## src/rtl/time_of_day_counter.sv

```systemverilog
// time_of_day_counter: 24-hour hh:mm:ss counter driven by a clock-cycle
// prescaler. It supports a synchronous time-set with range checking.
// Every output is a register, so no input reaches an output combinationally.
module time_of_day_counter #(
    parameter int TICKS_PER_SEC = 50000000,
    parameter int PRESC_W       = 26
) (
    input  logic       clock,
    input  logic       reset,
    input  logic       enable,
    input  logic       load,
    input  logic [5:0] minute_setare,
    input  logic [4:0] ore_setare,
    output logic [5:0] secunde_counter,
    output logic [5:0] minute_counter,
    output logic [4:0] ore_counter,
    output logic       tick_sec,
    output logic       tick_minut,
    output logic       load_err
);

    localparam logic [PRESC_W-1:0] PRESC_MAX = PRESC_W'(TICKS_PER_SEC - 1);
    localparam logic [5:0]         SEC_MAX   = 6'd59;
    localparam logic [5:0]         MIN_MAX   = 6'd59;
    localparam logic [4:0]         HOUR_MAX  = 5'd23;

    logic [PRESC_W-1:0] presc;
    logic               load_ok;
    logic               sec_event;

    // A time-set is accepted only when both fields are within range.
    assign load_ok   = (minute_setare <= MIN_MAX) && (ore_setare <= HOUR_MAX);
    // A second event is the last prescaler cycle of a running second.
    assign sec_event = enable && (presc == PRESC_MAX);

    // Prescaler and cascade. Priority is reset, then a valid load, then counting.
    // An invalid load does not disturb counting and only raises load_err.
    always_ff @(posedge clock) begin
        if (reset) begin
            presc           <= '0;
            secunde_counter <= '0;
            minute_counter  <= '0;
            ore_counter     <= '0;
            tick_sec        <= 1'b0;
            tick_minut      <= 1'b0;
            load_err        <= 1'b0;
        end else begin
            tick_sec   <= 1'b0;
            tick_minut <= 1'b0;
            load_err   <= 1'b0;
            if (load && load_ok) begin
                // A valid load discards the partial second and any coincident event.
                presc           <= '0;
                secunde_counter <= '0;
                minute_counter  <= minute_setare;
                ore_counter     <= ore_setare;
            end else begin
                load_err <= load;
                if (sec_event) begin
                    presc    <= '0;
                    tick_sec <= 1'b1;
                    if (secunde_counter < SEC_MAX) begin
                        secunde_counter <= secunde_counter + 6'd1;
                    end else begin
                        secunde_counter <= '0;
                        tick_minut      <= 1'b1;
                        if (minute_counter < MIN_MAX) begin
                            minute_counter <= minute_counter + 6'd1;
                        end else begin
                            minute_counter <= '0;
                            if (ore_counter < HOUR_MAX) begin
                                ore_counter <= ore_counter + 5'd1;
                            end else begin
                                ore_counter <= '0;
                            end
                        end
                    end
                end else if (enable) begin
                    presc <= presc + 1'b1;
                end
            end
        end
    end

endmodule

```

## config.mk

```make
export PLATFORM = asap7
export DESIGN_NAME = time_of_day_counter
export DESIGN_NICKNAME = d
export VERILOG_FILES = /design/src/rtl/time_of_day_counter.sv
export SDC_FILE = /design/constraint.sdc
export NUM_CORES = 1
export LEC_CHECK = 0
export ABC_CLOCK_PERIOD_IN_PS = 1030
export BUFFER_PORTS_ARGS = -buffer_cell BUFx2_ASAP7_75t_R
export CAP_MARGIN = 20
export CORE_MARGIN = 1
export CORE_UTILIZATION = 35
export CORNER = TC
export DETAILED_ROUTE_END_ITERATION = 7
export PLACE_DENSITY_LB_ADDON = 0.1
export SYNTH_ARGS = -nofsm -noshare
export SYNTH_HDL_FRONTEND = slang
export SYNTH_SLANG_ARGS = --single-unit
```

## constraint.sdc

```tcl
# times in ps, capacitances in fF
create_clock -name clock -period 1030 [get_ports clock]
set_input_delay 154.5 -clock clock [delete_from_list [all_inputs] [get_ports clock]]
set_output_delay 154.5 -clock clock [all_outputs]
set_load 3 [all_outputs]
```

* Word level (Yosys, flattened, before mapping)
Index checks and enable logic that the tools add are counted.
W data, S select, Z words.
** Word-level totals
- Bits in registers :: 46
- Input bits :: 15
- Output and inout port bits :: 20
- Logic and storage cells :: 41
** Operators by class
- Add/subtract/negate cells :: 4
- Magnitude comparators :: 5
- Eq/ne operators :: 3
- Muxes and demuxes :: 12
- Bitwise logic cells :: 1
- Reductions and logical operators :: 9
** Operators by type and width (count)
- $mux W6 :: 5
- $add A26 B1 Y26 const B :: 1
- $eq A26 B26 Y1 const B :: 1
- $mux W5 :: 5
- $add A6 B1 Y6 const B :: 2
- $lt A6 B6 Y1 const B :: 2
- $le A6 B6 Y1 const B :: 1
- $reduce_or A3 Y1 :: 2
- $add A5 B1 Y5 const B :: 1
- $le A5 B5 Y1 const B :: 1
- $lt A5 B5 Y1 const B :: 1
- $ne A2 B2 Y1 const B :: 2
- $logic_and A1 B1 Y1 :: 3
- $reduce_and A3 Y1 :: 1
- $mux W1 :: 2
- $reduce_and A2 Y1 :: 1
- $reduce_bool A2 Y1 :: 1
- $reduce_or A2 Y1 :: 1
- $not A1 Y1 :: 1

* Longest topological paths before layout
Gate-level depths: netlist (run 1).
- Word-level depth :: 6
- Gate-level depth with buffers :: 9
- Depth with buffers taken out :: 6

* Least setup slack after synthesis (run 1)
No wires, ideal clock.
- Kind :: in2reg
- Start :: in enable
- End :: reg presc[19]
- Library setup time :: 16.8 ps
- Data arrival time :: 409.3 ps
- Data required time :: 1013.2 ps
- Path slack :: 603.9 ps
- Stages on the path :: 7
- Buffers on the path :: 1
- Cells stage by stage :: INVx1 OR5x1 OR5x1 BUFx2 OR5x1 XOR2x2 AND2x2
** On the way
- Cells in the longest elaborated chain, start to end :: 2
** Ends and longest elaborated chain
- start: declaration :: RTL line 10 : input logic enable,
- $logic_and A1 B1 Y1 :: RTL line 34 : assign sec_event = enable && (presc == PRESC_MAX);
- $reduce_or A3 Y1 (no line)
- end signal: assignment :: RTL line 79 : presc <= presc + 1'b1;
- end: declaration :: RTL line 27 : logic [PRESC_W-1:0] presc;
Several ways; a longest one is shown, not always the timed one.
A chain may end at the register's enable or synchronous reset.

* Worst setup path in the final report (run 1)
- Start :: in enable
- End :: reg ore_counter[0]
** On the way
- Cells in the longest elaborated chain, start to end :: 3
** Ends and longest elaborated chain
- $logic_and A1 B1 Y1 :: RTL line 34
- $reduce_bool A2 Y1 (no line)
- $reduce_and A3 Y1 (no line)
- end signal: assignment :: RTL line 56 : ore_counter <= ore_setare;
- end signal: assignment :: RTL line 72 : ore_counter <= ore_counter + 5'd1;
- end: declaration :: RTL line 16 : output logic [4:0] ore_counter,
Every way passes these cells.

==> results of run 1 <==
==> synth_stat cells <==
master    count  share of area (%)
NAND2x2       1               0.41
AND5x1        1               0.33
AND2x2       18                4.4
OR2x2        13                3.2
AOI211x1      4                2.0
AO32x1        2               0.66
OR3x1        23                5.7
AND4x1        5                1.4
INVx1        37                4.6
OA21x2        6                1.7
XNOR2x2       8                3.6
BUFx6f        1               0.41
NAND2x1      12                3.0
BUFx4f        2               0.66
OA31x2        1               0.62
OR4x1        11                3.2
BUFx3         1               0.25
NOR2x1        1               0.25
NAND3x1       1               0.45
NOR3x1        4                1.8
BUFx2         5                1.0
AND2x4        1               0.41
DFFHQNx1     46                 38
AND3x1       27                6.7
OA211x2       8                2.6
OR5x1         8                2.6
OAI21x1       8                2.6
OR4x2         1               0.33
AO21x1        9                2.2
AO22x1        3                1.1
XOR2x2        8                3.6
AOI21x1       1               0.33
==> power by group through the flow <==
stage,clock network [mW],registers (mW),logic [mW]
floorplan,0,0.0572,0.00933
global placement,0,0.0574,0.0120
detailed placement,0,0.0574,0.0120
CTS,0.0308,0.0550,0.0120
global route,0.0320,0.0551,0.0126
finish,0.0300,0.0550,0.0119
==> logic make-up after synthesis <==
group           count (synthesis)
simple gates                  127
flops                          46
buf+inv                        46
compound gates                 42
xor+xnor                       16
==> layout make-up <==
type	count	area (um2)	share of cell area, %
well taps	72	2.10	5.25
multi-input cells	185	19.6	49.0
flip-flops and latches	46	13.4	33.5
clock buffers	7	0.773	1.93
inverters	37	1.62	4.05
repair buffers	34	2.48	6.20
==> worst paths after layout <==
path                                         start                  to  slack, ps  cells past startpoint
worst min register to register  secunde_counter[5]  secunde_counter[5]         55                      1
worst min-delay path            secunde_counter[5]  secunde_counter[5]         55                      1
worst max register to register            presc[2]      ore_counter[0]        636                      6
worst max-delay path                        enable      ore_counter[0]        623                      7
==> state kept, by name (all words and copies together), names as in the netlist <==
register	flops
presc	26
minute_counter	6
secunde_counter	6
ore_counter	5
load_err	1
tick_minut	1
tick_sec	1
==> layer usage <==
layer / track usage [%] / part of all wire (%) / vias to the layer above
M1: - / - / 1025
M2: 11.7 / 42 / 1305
M3: 11.0 / 48 / 87
M4: 2.63 / 6.7 / 27
M5: 1.60 / 3.1 / 0
M6: 0 / 0 / 0
M7: 0 / 0 / -
==> through the flow <==
stage / setup slack (ps) / hold WS, ps
final: 623 / 55.1
after global routing: 618 / 58.3
after CTS: 624 / 55.6
after detailed placement: 557 / 57.1
after global placement: 561 / 56.8
after floorplan: 604 / 54.7
==> results.ini, run 1 <==
[routing]
drt_wl_total_um = 646
ant_nets = 0
route.detailed.drc = 0
wl_m3_um = 310
dr_wl_m4_um = 43
wl_per_cell_um = 1.70
vias_per_cell = 6.41
wl_m2_um = 272
drtIter0Drc = 52
vias = 2444
dr.pass1.iters = 3

[logic_synthesis]
synth_comb_area_leader = simple AND/OR/NAND/NOR gates
post_synth_xor_area_fraction_pct = 7.23
synth_area_um2 = 35.5
synth_cell_types = 32
syn_inst = 277
yosys.area_share.simple_pct = 34.2
synth_nets = 292
ys.warnings.count = 1
ys_seq_area_share_pct = 37.8
ys_ff_latch = 46
synth_fa_ha_area_share_pct = 0
synth_compound_area_share_pct = 13.9
synth.avg_cell_area_um2 = 0.128

[cts]
path_clk_slew_ps = 39
post-cts-setup-buffers = 0
cts.htree.levels = 2
cts.sinks = 46
hold_buffers = 0
cts-root-buf = BUFx2
clock_latency_ps = 57
cts_resized = 0
clk_path_buf_depth = 2
cts_buffers = 5
cts_tree = done

[floorplanning]
core-area_um2 = 97.1
num_rows = 36
die_w_um = 12.1
dieArea_um2 = 146
start_util_pct = 36.5
io_pins = 35
die_y_um = 12.1

[timing]
setup_viol = 0
fin_crit_ps = 407
clock_skew_ps = 5.80
slew_violations = 0
timing.final.crit_share_pct = 39.5
rsz0062_at_grt = false
clock.fmax_mhz = 2460
max-slew-margin-rel_pct = 54.4
tns_ps = 0
worst_pin_slew_ps = 146
hold_viol = 0

[power]
power_frac_seq_pct = 56.8
power_density_mw_per_mm2 = 2420
leakagePower_nw = 35.1
vdd_drop_max_v = 0.000663
power_mw = 0.0969
swShare_pct = 24.9
p_clk_share_pct = 31.0
combPwrFrac_pct = 12.3
switchingPower_mw = 0.0241
p_int_mw = 0.0727

[worst_setup_path]
crit_family = simple AND/OR/NAND/NOR gates
worst_setup_path_end_kind = flip-flop
critPathMaxFanout = 10
crit_type = primary input to flip-flop
required_ps = 1075
worst-path-buf-inv = 2
start_kind = primary input
cpPeakStageDelay_ps = 74
crit_slowest_cell = OR4x1
path_cells = BUFx2 > INVx1 > OR5x1 > OR4x1 > OR4x2 > NAND2x2 > OA211x2
cp.arrival_ps = 452

[place]
placed_cell_area_um2 = 39.2
portBuffers = 34
dpl.hpwl_um = 479
place_congestion = 0.534
dpl.cell_count = 374

[final_layout]
fillers = 521
layoutNonFillerInstCount = 381
fin_area_um2 = 40.0
drive_above_1_share_pct = 34.3
final_cell_mix = DFFHQNx1, BUFx2, INVx1
final_util_pct = 41.2
final_common_cell = DFFHQNx1
syn_to_final_growth_pct = 12.7
fin_nets = 324
insertedDiodeCount = 0

[min_path]
holdCritPathClass = flip-flop to flip-flop

[global_routing]
grt_pass1_wl_mm = 1.07
overflow = 0
grt_usage_pct = 5.53
grt_pass1_vias = 2416
grt_max_degree = 22

[run_status]
status = finished, final reports clean

[job]
cap_viol_max_count = 0

Note: power is estimated with default switching activity, not from simulation.
==> run 2: changes to the inputs <==
Settings changed: ABC_CLOCK_PERIOD_IN_PS 1030 to 387.
Clock period 1030 ps to 387 ps, I/O delays scaled along.
==> run 2 against run 1 <==
Effect of this change:
- power increased to 2.6 times the previous value
- critical path depth decreased by 1
- clock-buffer cell count increased by 1
- first-iteration DRC count decreased by 31%
- hold slack got worse by 42 ps
- die area unchanged
- routed wire length increased by 0.46%
- global-route usage increased by 0.11 points
- largest cell class unchanged
- largest power group unchanged
==> results.ini, run 2 (synthesis results as in run 1) <==
[min_path]
holdCritPathClass = primary input to flip-flop

[routing]
drtIter0Drc = 36
route.detailed.drc = 0
dr.pass1.iters = 2
vias_per_cell = 6.42
wl_per_cell_um = 1.68
drt_wl_total_um = 649
ant_nets = 0
vias = 2485

[cts]
clock_latency_ps = 57
cts_tree = done
cts_buffers = 5
cts-root-buf = BUFx2
cts.sinks = 46
path_clk_slew_ps = 43
cts_resized = 0
cts.htree.levels = 2
clk_path_buf_depth = 2
hold_buffers = 0
post-cts-setup-buffers = 0

[power]
combPwrFrac_pct = 12.5
power_density_mw_per_mm2 = 6310
p_int_mw = 0.190
swShare_pct = 25.5
p_clk_share_pct = 30.2
leakagePower_nw = 35.9
power_mw = 0.255
switchingPower_mw = 0.0651
vdd_drop_max_v = 0.00182
power_frac_seq_pct = 57.3

[floorplanning]
die_w_um = 12.1
start_util_pct = 36.5
dieArea_um2 = 146
num_rows = 36
die_y_um = 12.1
io_pins = 35
core-area_um2 = 97.1

[final_layout]
final_common_cell = DFFHQNx1
multi_input_area_um2 = 19.6
syn_to_final_growth_pct = 13.9
seqCellArea_um2 = 13.4
largest_reg_flops = 26
fillers = 508
drive_above_1_share_pct = 35.6
top_register = presc
top_regs = presc x26, minute_counter x6, secunde_counter x6
fin_nets = 329
final_cell_mix = DFFHQNx1, BUFx2, INVx1
insertedDiodeCount = 0

[timing]
setup_viol = 0
worst_pin_slew_ps = 78.4
timing.final.crit_share_pct = 94.2
tns_ps = 0
hold_viol = 0
slew_violations = 0
clock_skew_ps = 5.64
rsz0062_at_grt = false
max-slew-margin-rel_pct = 75.5
fin_crit_ps = 365
clock.fmax_mhz = 2740

[job]
cap_viol_max_count = 0

[worst_setup_path]
required_ps = 433
cp.arrival_ps = 411
crit_type = flip-flop to flip-flop
start_kind = flip-flop
worst_setup_path_end_kind = flip-flop
critPathMaxFanout = 11

[global_routing]
overflow = 0
grt_usage_pct = 5.64
grt_pass1_vias = 2476
grt_max_degree = 22
grt_pass1_wl_mm = 1.10

[place]
portBuffers = 34
place_congestion = 0.537
dpl.hpwl_um = 475

[run_status]
status = finished, final reports clean

[run 2: critical path: stages (launching register included)]
cell	delay [ps]
DFFHQNx1	68
OR3x1	38
OR5x1	55
OR5x1	81
OR5x1	57
XOR2x2	35
AND2x2	19
[run 2: layer usage]
metal | wire, um | GRT usage, % | vias to the layer above
M7 | 0 | 0 | -
M6 | 0 | 0 | 0
M5 | 19 | 1.57 | 0
M4 | 44 | 2.31 | 25
M3 | 309 | 10.9 | 82
M2 | 275 | 12.8 | 1342
M1 | - | - | 1036
[run 2: final timing paths]
kind	slack (ps)	depth (start not counted)	start	endpoint
setup / recovery	22	6	presc[3]	presc[19]
hold / removal	13	2	load	load_err
setup reg to reg	22	6	presc[3]	presc[19]
hold reg to reg	56	1	secunde_counter[5]	secunde_counter[5]
[run 2: cell type report]
class	instances	area share [%]
Clock buffer	8	1.88
Inverter	37	4.00
Tap cell	72	5.19
Timing Repair Buffer	39	7.22
Sequential cell	46	33.2
Multi-Input combinational cell	185	48.5
[run 2: metrics by stage]
stage	cell area (um2)	util, %	setup WS, ps	hold slack, ps	cells
6_report	40.4	41.6	22.4	12.6	387
5_1_grt	40.4	41.6	10.6	9.63	387
4_1_cts	40.4	41.6	21.9	11.8	387
3_5_place_dp	39.7	40.8	26.0	57.6	379
3_3_place_gp	39.7	40.8	28.5	56.8	379
2_1_floorplan	35.5	-	21.1	53.7	277
[run 2: power groups by stage]
stage,logic (mW),clock network [mW],registers [mW]
after detailed placement,0.0321,0,0.153
after CTS,0.0322,0.0789,0.146
final,0.0318,0.0771,0.146
after global placement,0.0322,0,0.153
after global routing,0.0337,0.0827,0.147
after floorplan,0.0248,0,0.152
==> run 3: changes to the inputs <==
Settings changed: CELL_PAD_IN_SITES_DETAIL_PLACEMENT set to 0, CELL_PAD_IN_SITES_GLOBAL_PLACEMENT set to 1.
==> run 3 against run 2 <==
Effect of this change:
- hold slack got worse by 1.2 ps
- setup slack lost 10 ps
- via count shrank 1.7%
- cell count up 0.52%
- sequential power is essentially flat
- global-route usage rose by 0.14 points
- flip-flop and latch count unchanged
- sequential share of layout area is 0.084 points lower
- largest power group unchanged
- critical endpoint unchanged
- power shrank 3.4%
==> results.ini, run 3 (synthesis results as in run 1) <==
[global_routing]
top_usage_layer = M2
overflow = 0
grt_max_degree = 22
grt_pass1_vias = 2398
grt_pass1_wl_mm = 1.11
grt_usage_pct = 5.78
use_m3_pct = 11.1
use_m4_pct = 2.20
grtUsagem2_pct = 13.0

[worst_setup_path]
path_cells = OR3x1 > OR5x1 > OR5x1 > OR5x1 > XOR2x2 > AND2x2
critPathMaxFanout = 11
worst-path-buf-inv = 0
crit_family = simple AND/OR/NAND/NOR gates
start_kind = flip-flop
required_ps = 433
cpPeakStageDelay_ps = 83
cp_common_cell = OR5x1
crit_slowest_cell = OR5x1
r2r_setup_slack_ps = 12
cp.arrival_ps = 421
worst_setup_path_end_kind = flip-flop
crit_type = flip-flop to flip-flop

[routing]
dr.pass1.iters = 3
route.detailed.drc = 0
ant_nets = 0
vias_per_cell = 6.28
wl_per_cell_um = 1.71
vias = 2442
drtIter0Drc = 47
drt_wl_total_um = 664

[cts]
post-cts-setup-buffers = 0
cts.htree.levels = 2
cts_resized = 0
cts-root-buf = BUFx2
clock_latency_ps = 57
cts.sinks = 46
cts_tree = done
hold_buffers = 0
clk_path_buf_depth = 2
path_clk_slew_ps = 45
cts_buffers = 5

[place]
dpl.cell_count = 381
portBuffers = 34
dpl.hpwl_um = 498
pre_cts_ws_ps = 16.1
place_congestion = 0.531

[power]
power_frac_seq_pct = 59.2
p_clk_share_pct = 27.5
vdd_drop_max_v = 0.00174
swShare_pct = 27.2
switchingPower_mw = 0.0669
leakagePower_nw = 36.2
power_mw = 0.246
p_int_mw = 0.179
power_density_mw_per_mm2 = 6080
combPwrFrac_pct = 13.3

[final_layout]
largest_reg_flops = 26
fin_nets = 331
top_register = presc
drive_above_1_share_pct = 36.0
syn_to_final_growth_pct = 14.2
final_util_pct = 41.7
insertedDiodeCount = 0
layoutNonFillerInstCount = 389
final_common_cell = DFFHQNx1
final_cell_mix = DFFHQNx1, BUFx2, INVx1
top_regs = presc x26, minute_counter x6, secunde_counter x6

[timing]
worst_pin_slew_ps = 77.7
slew_violations = 0
hold_viol = 0
layout_setup_ws_ps = 12.3
timing.final.crit_share_pct = 96.8
clock_skew_ps = 6.02
max-slew-margin-rel_pct = 75.7
setup_viol = 0
fin_crit_ps = 375
clock.fmax_mhz = 2670
rsz0062_at_grt = false
tns_ps = 0

[min_path]
holdCritPathClass = primary input to flip-flop

[floorplanning]
die_w_um = 12.1
num_rows = 36
dieArea_um2 = 146
core-area_um2 = 97.1
io_pins = 35
die_y_um = 12.1
start_util_pct = 36.5

[run_status]
status = finished, final reports clean

[job]
cap_viol_max_count = 0

## run 3: stage by stage
stage,instance area (um2),hold slack (ps)
after CTS,40.5,9.62
after global routing,40.5,8.34
after detailed placement,39.9,57.3
after floorplan,35.5,53.7
final,40.5,11.5
after global placement,39.9,57.4
## run 3: final timing paths
| check | from | endpoint | depth (start not counted) |
|---|---|---|---|
| worst max-delay path | presc[4] | presc[19] | 6 |
| worst min-delay path | reset | ore_counter[2] | 2 |
| worst max register to register | presc[4] | presc[19] | 6 |
| worst min register to register | secunde_counter[5] | secunde_counter[5] | 1 |
## run 3: area by class of cell
class	count	area (um2)
Multi-Input combinational cell	185	19.6
Sequential cell	46	13.4
Timing Repair Buffer	41	3.15
Tap cell	72	2.10
Clock inverter	2	0.146
Fill cell	506	56.6
Clock buffer	6	0.481
Inverter	37	1.62
## run 3: routing by layer
metal | vias to the layer above | wire (um)
M1 | 1040 | -
M2 | 1313 | 280
M3 | 64 | 319
M4 | 25 | 38
M5 | 0 | 24
M6 | 0 | 0
M7 | - | 0
## run 3: power groups by stage
stage | clock network (mW) | registers [mW] | logic, mW
floorplan | 0 | 0.152 | 0.0248
global placement | 0 | 0.153 | 0.0332
detailed placement | 0 | 0.152 | 0.0332
CTS | 0.0694 | 0.146 | 0.0332
global route | 0.0735 | 0.146 | 0.0348
finish | 0.0677 | 0.146 | 0.0328
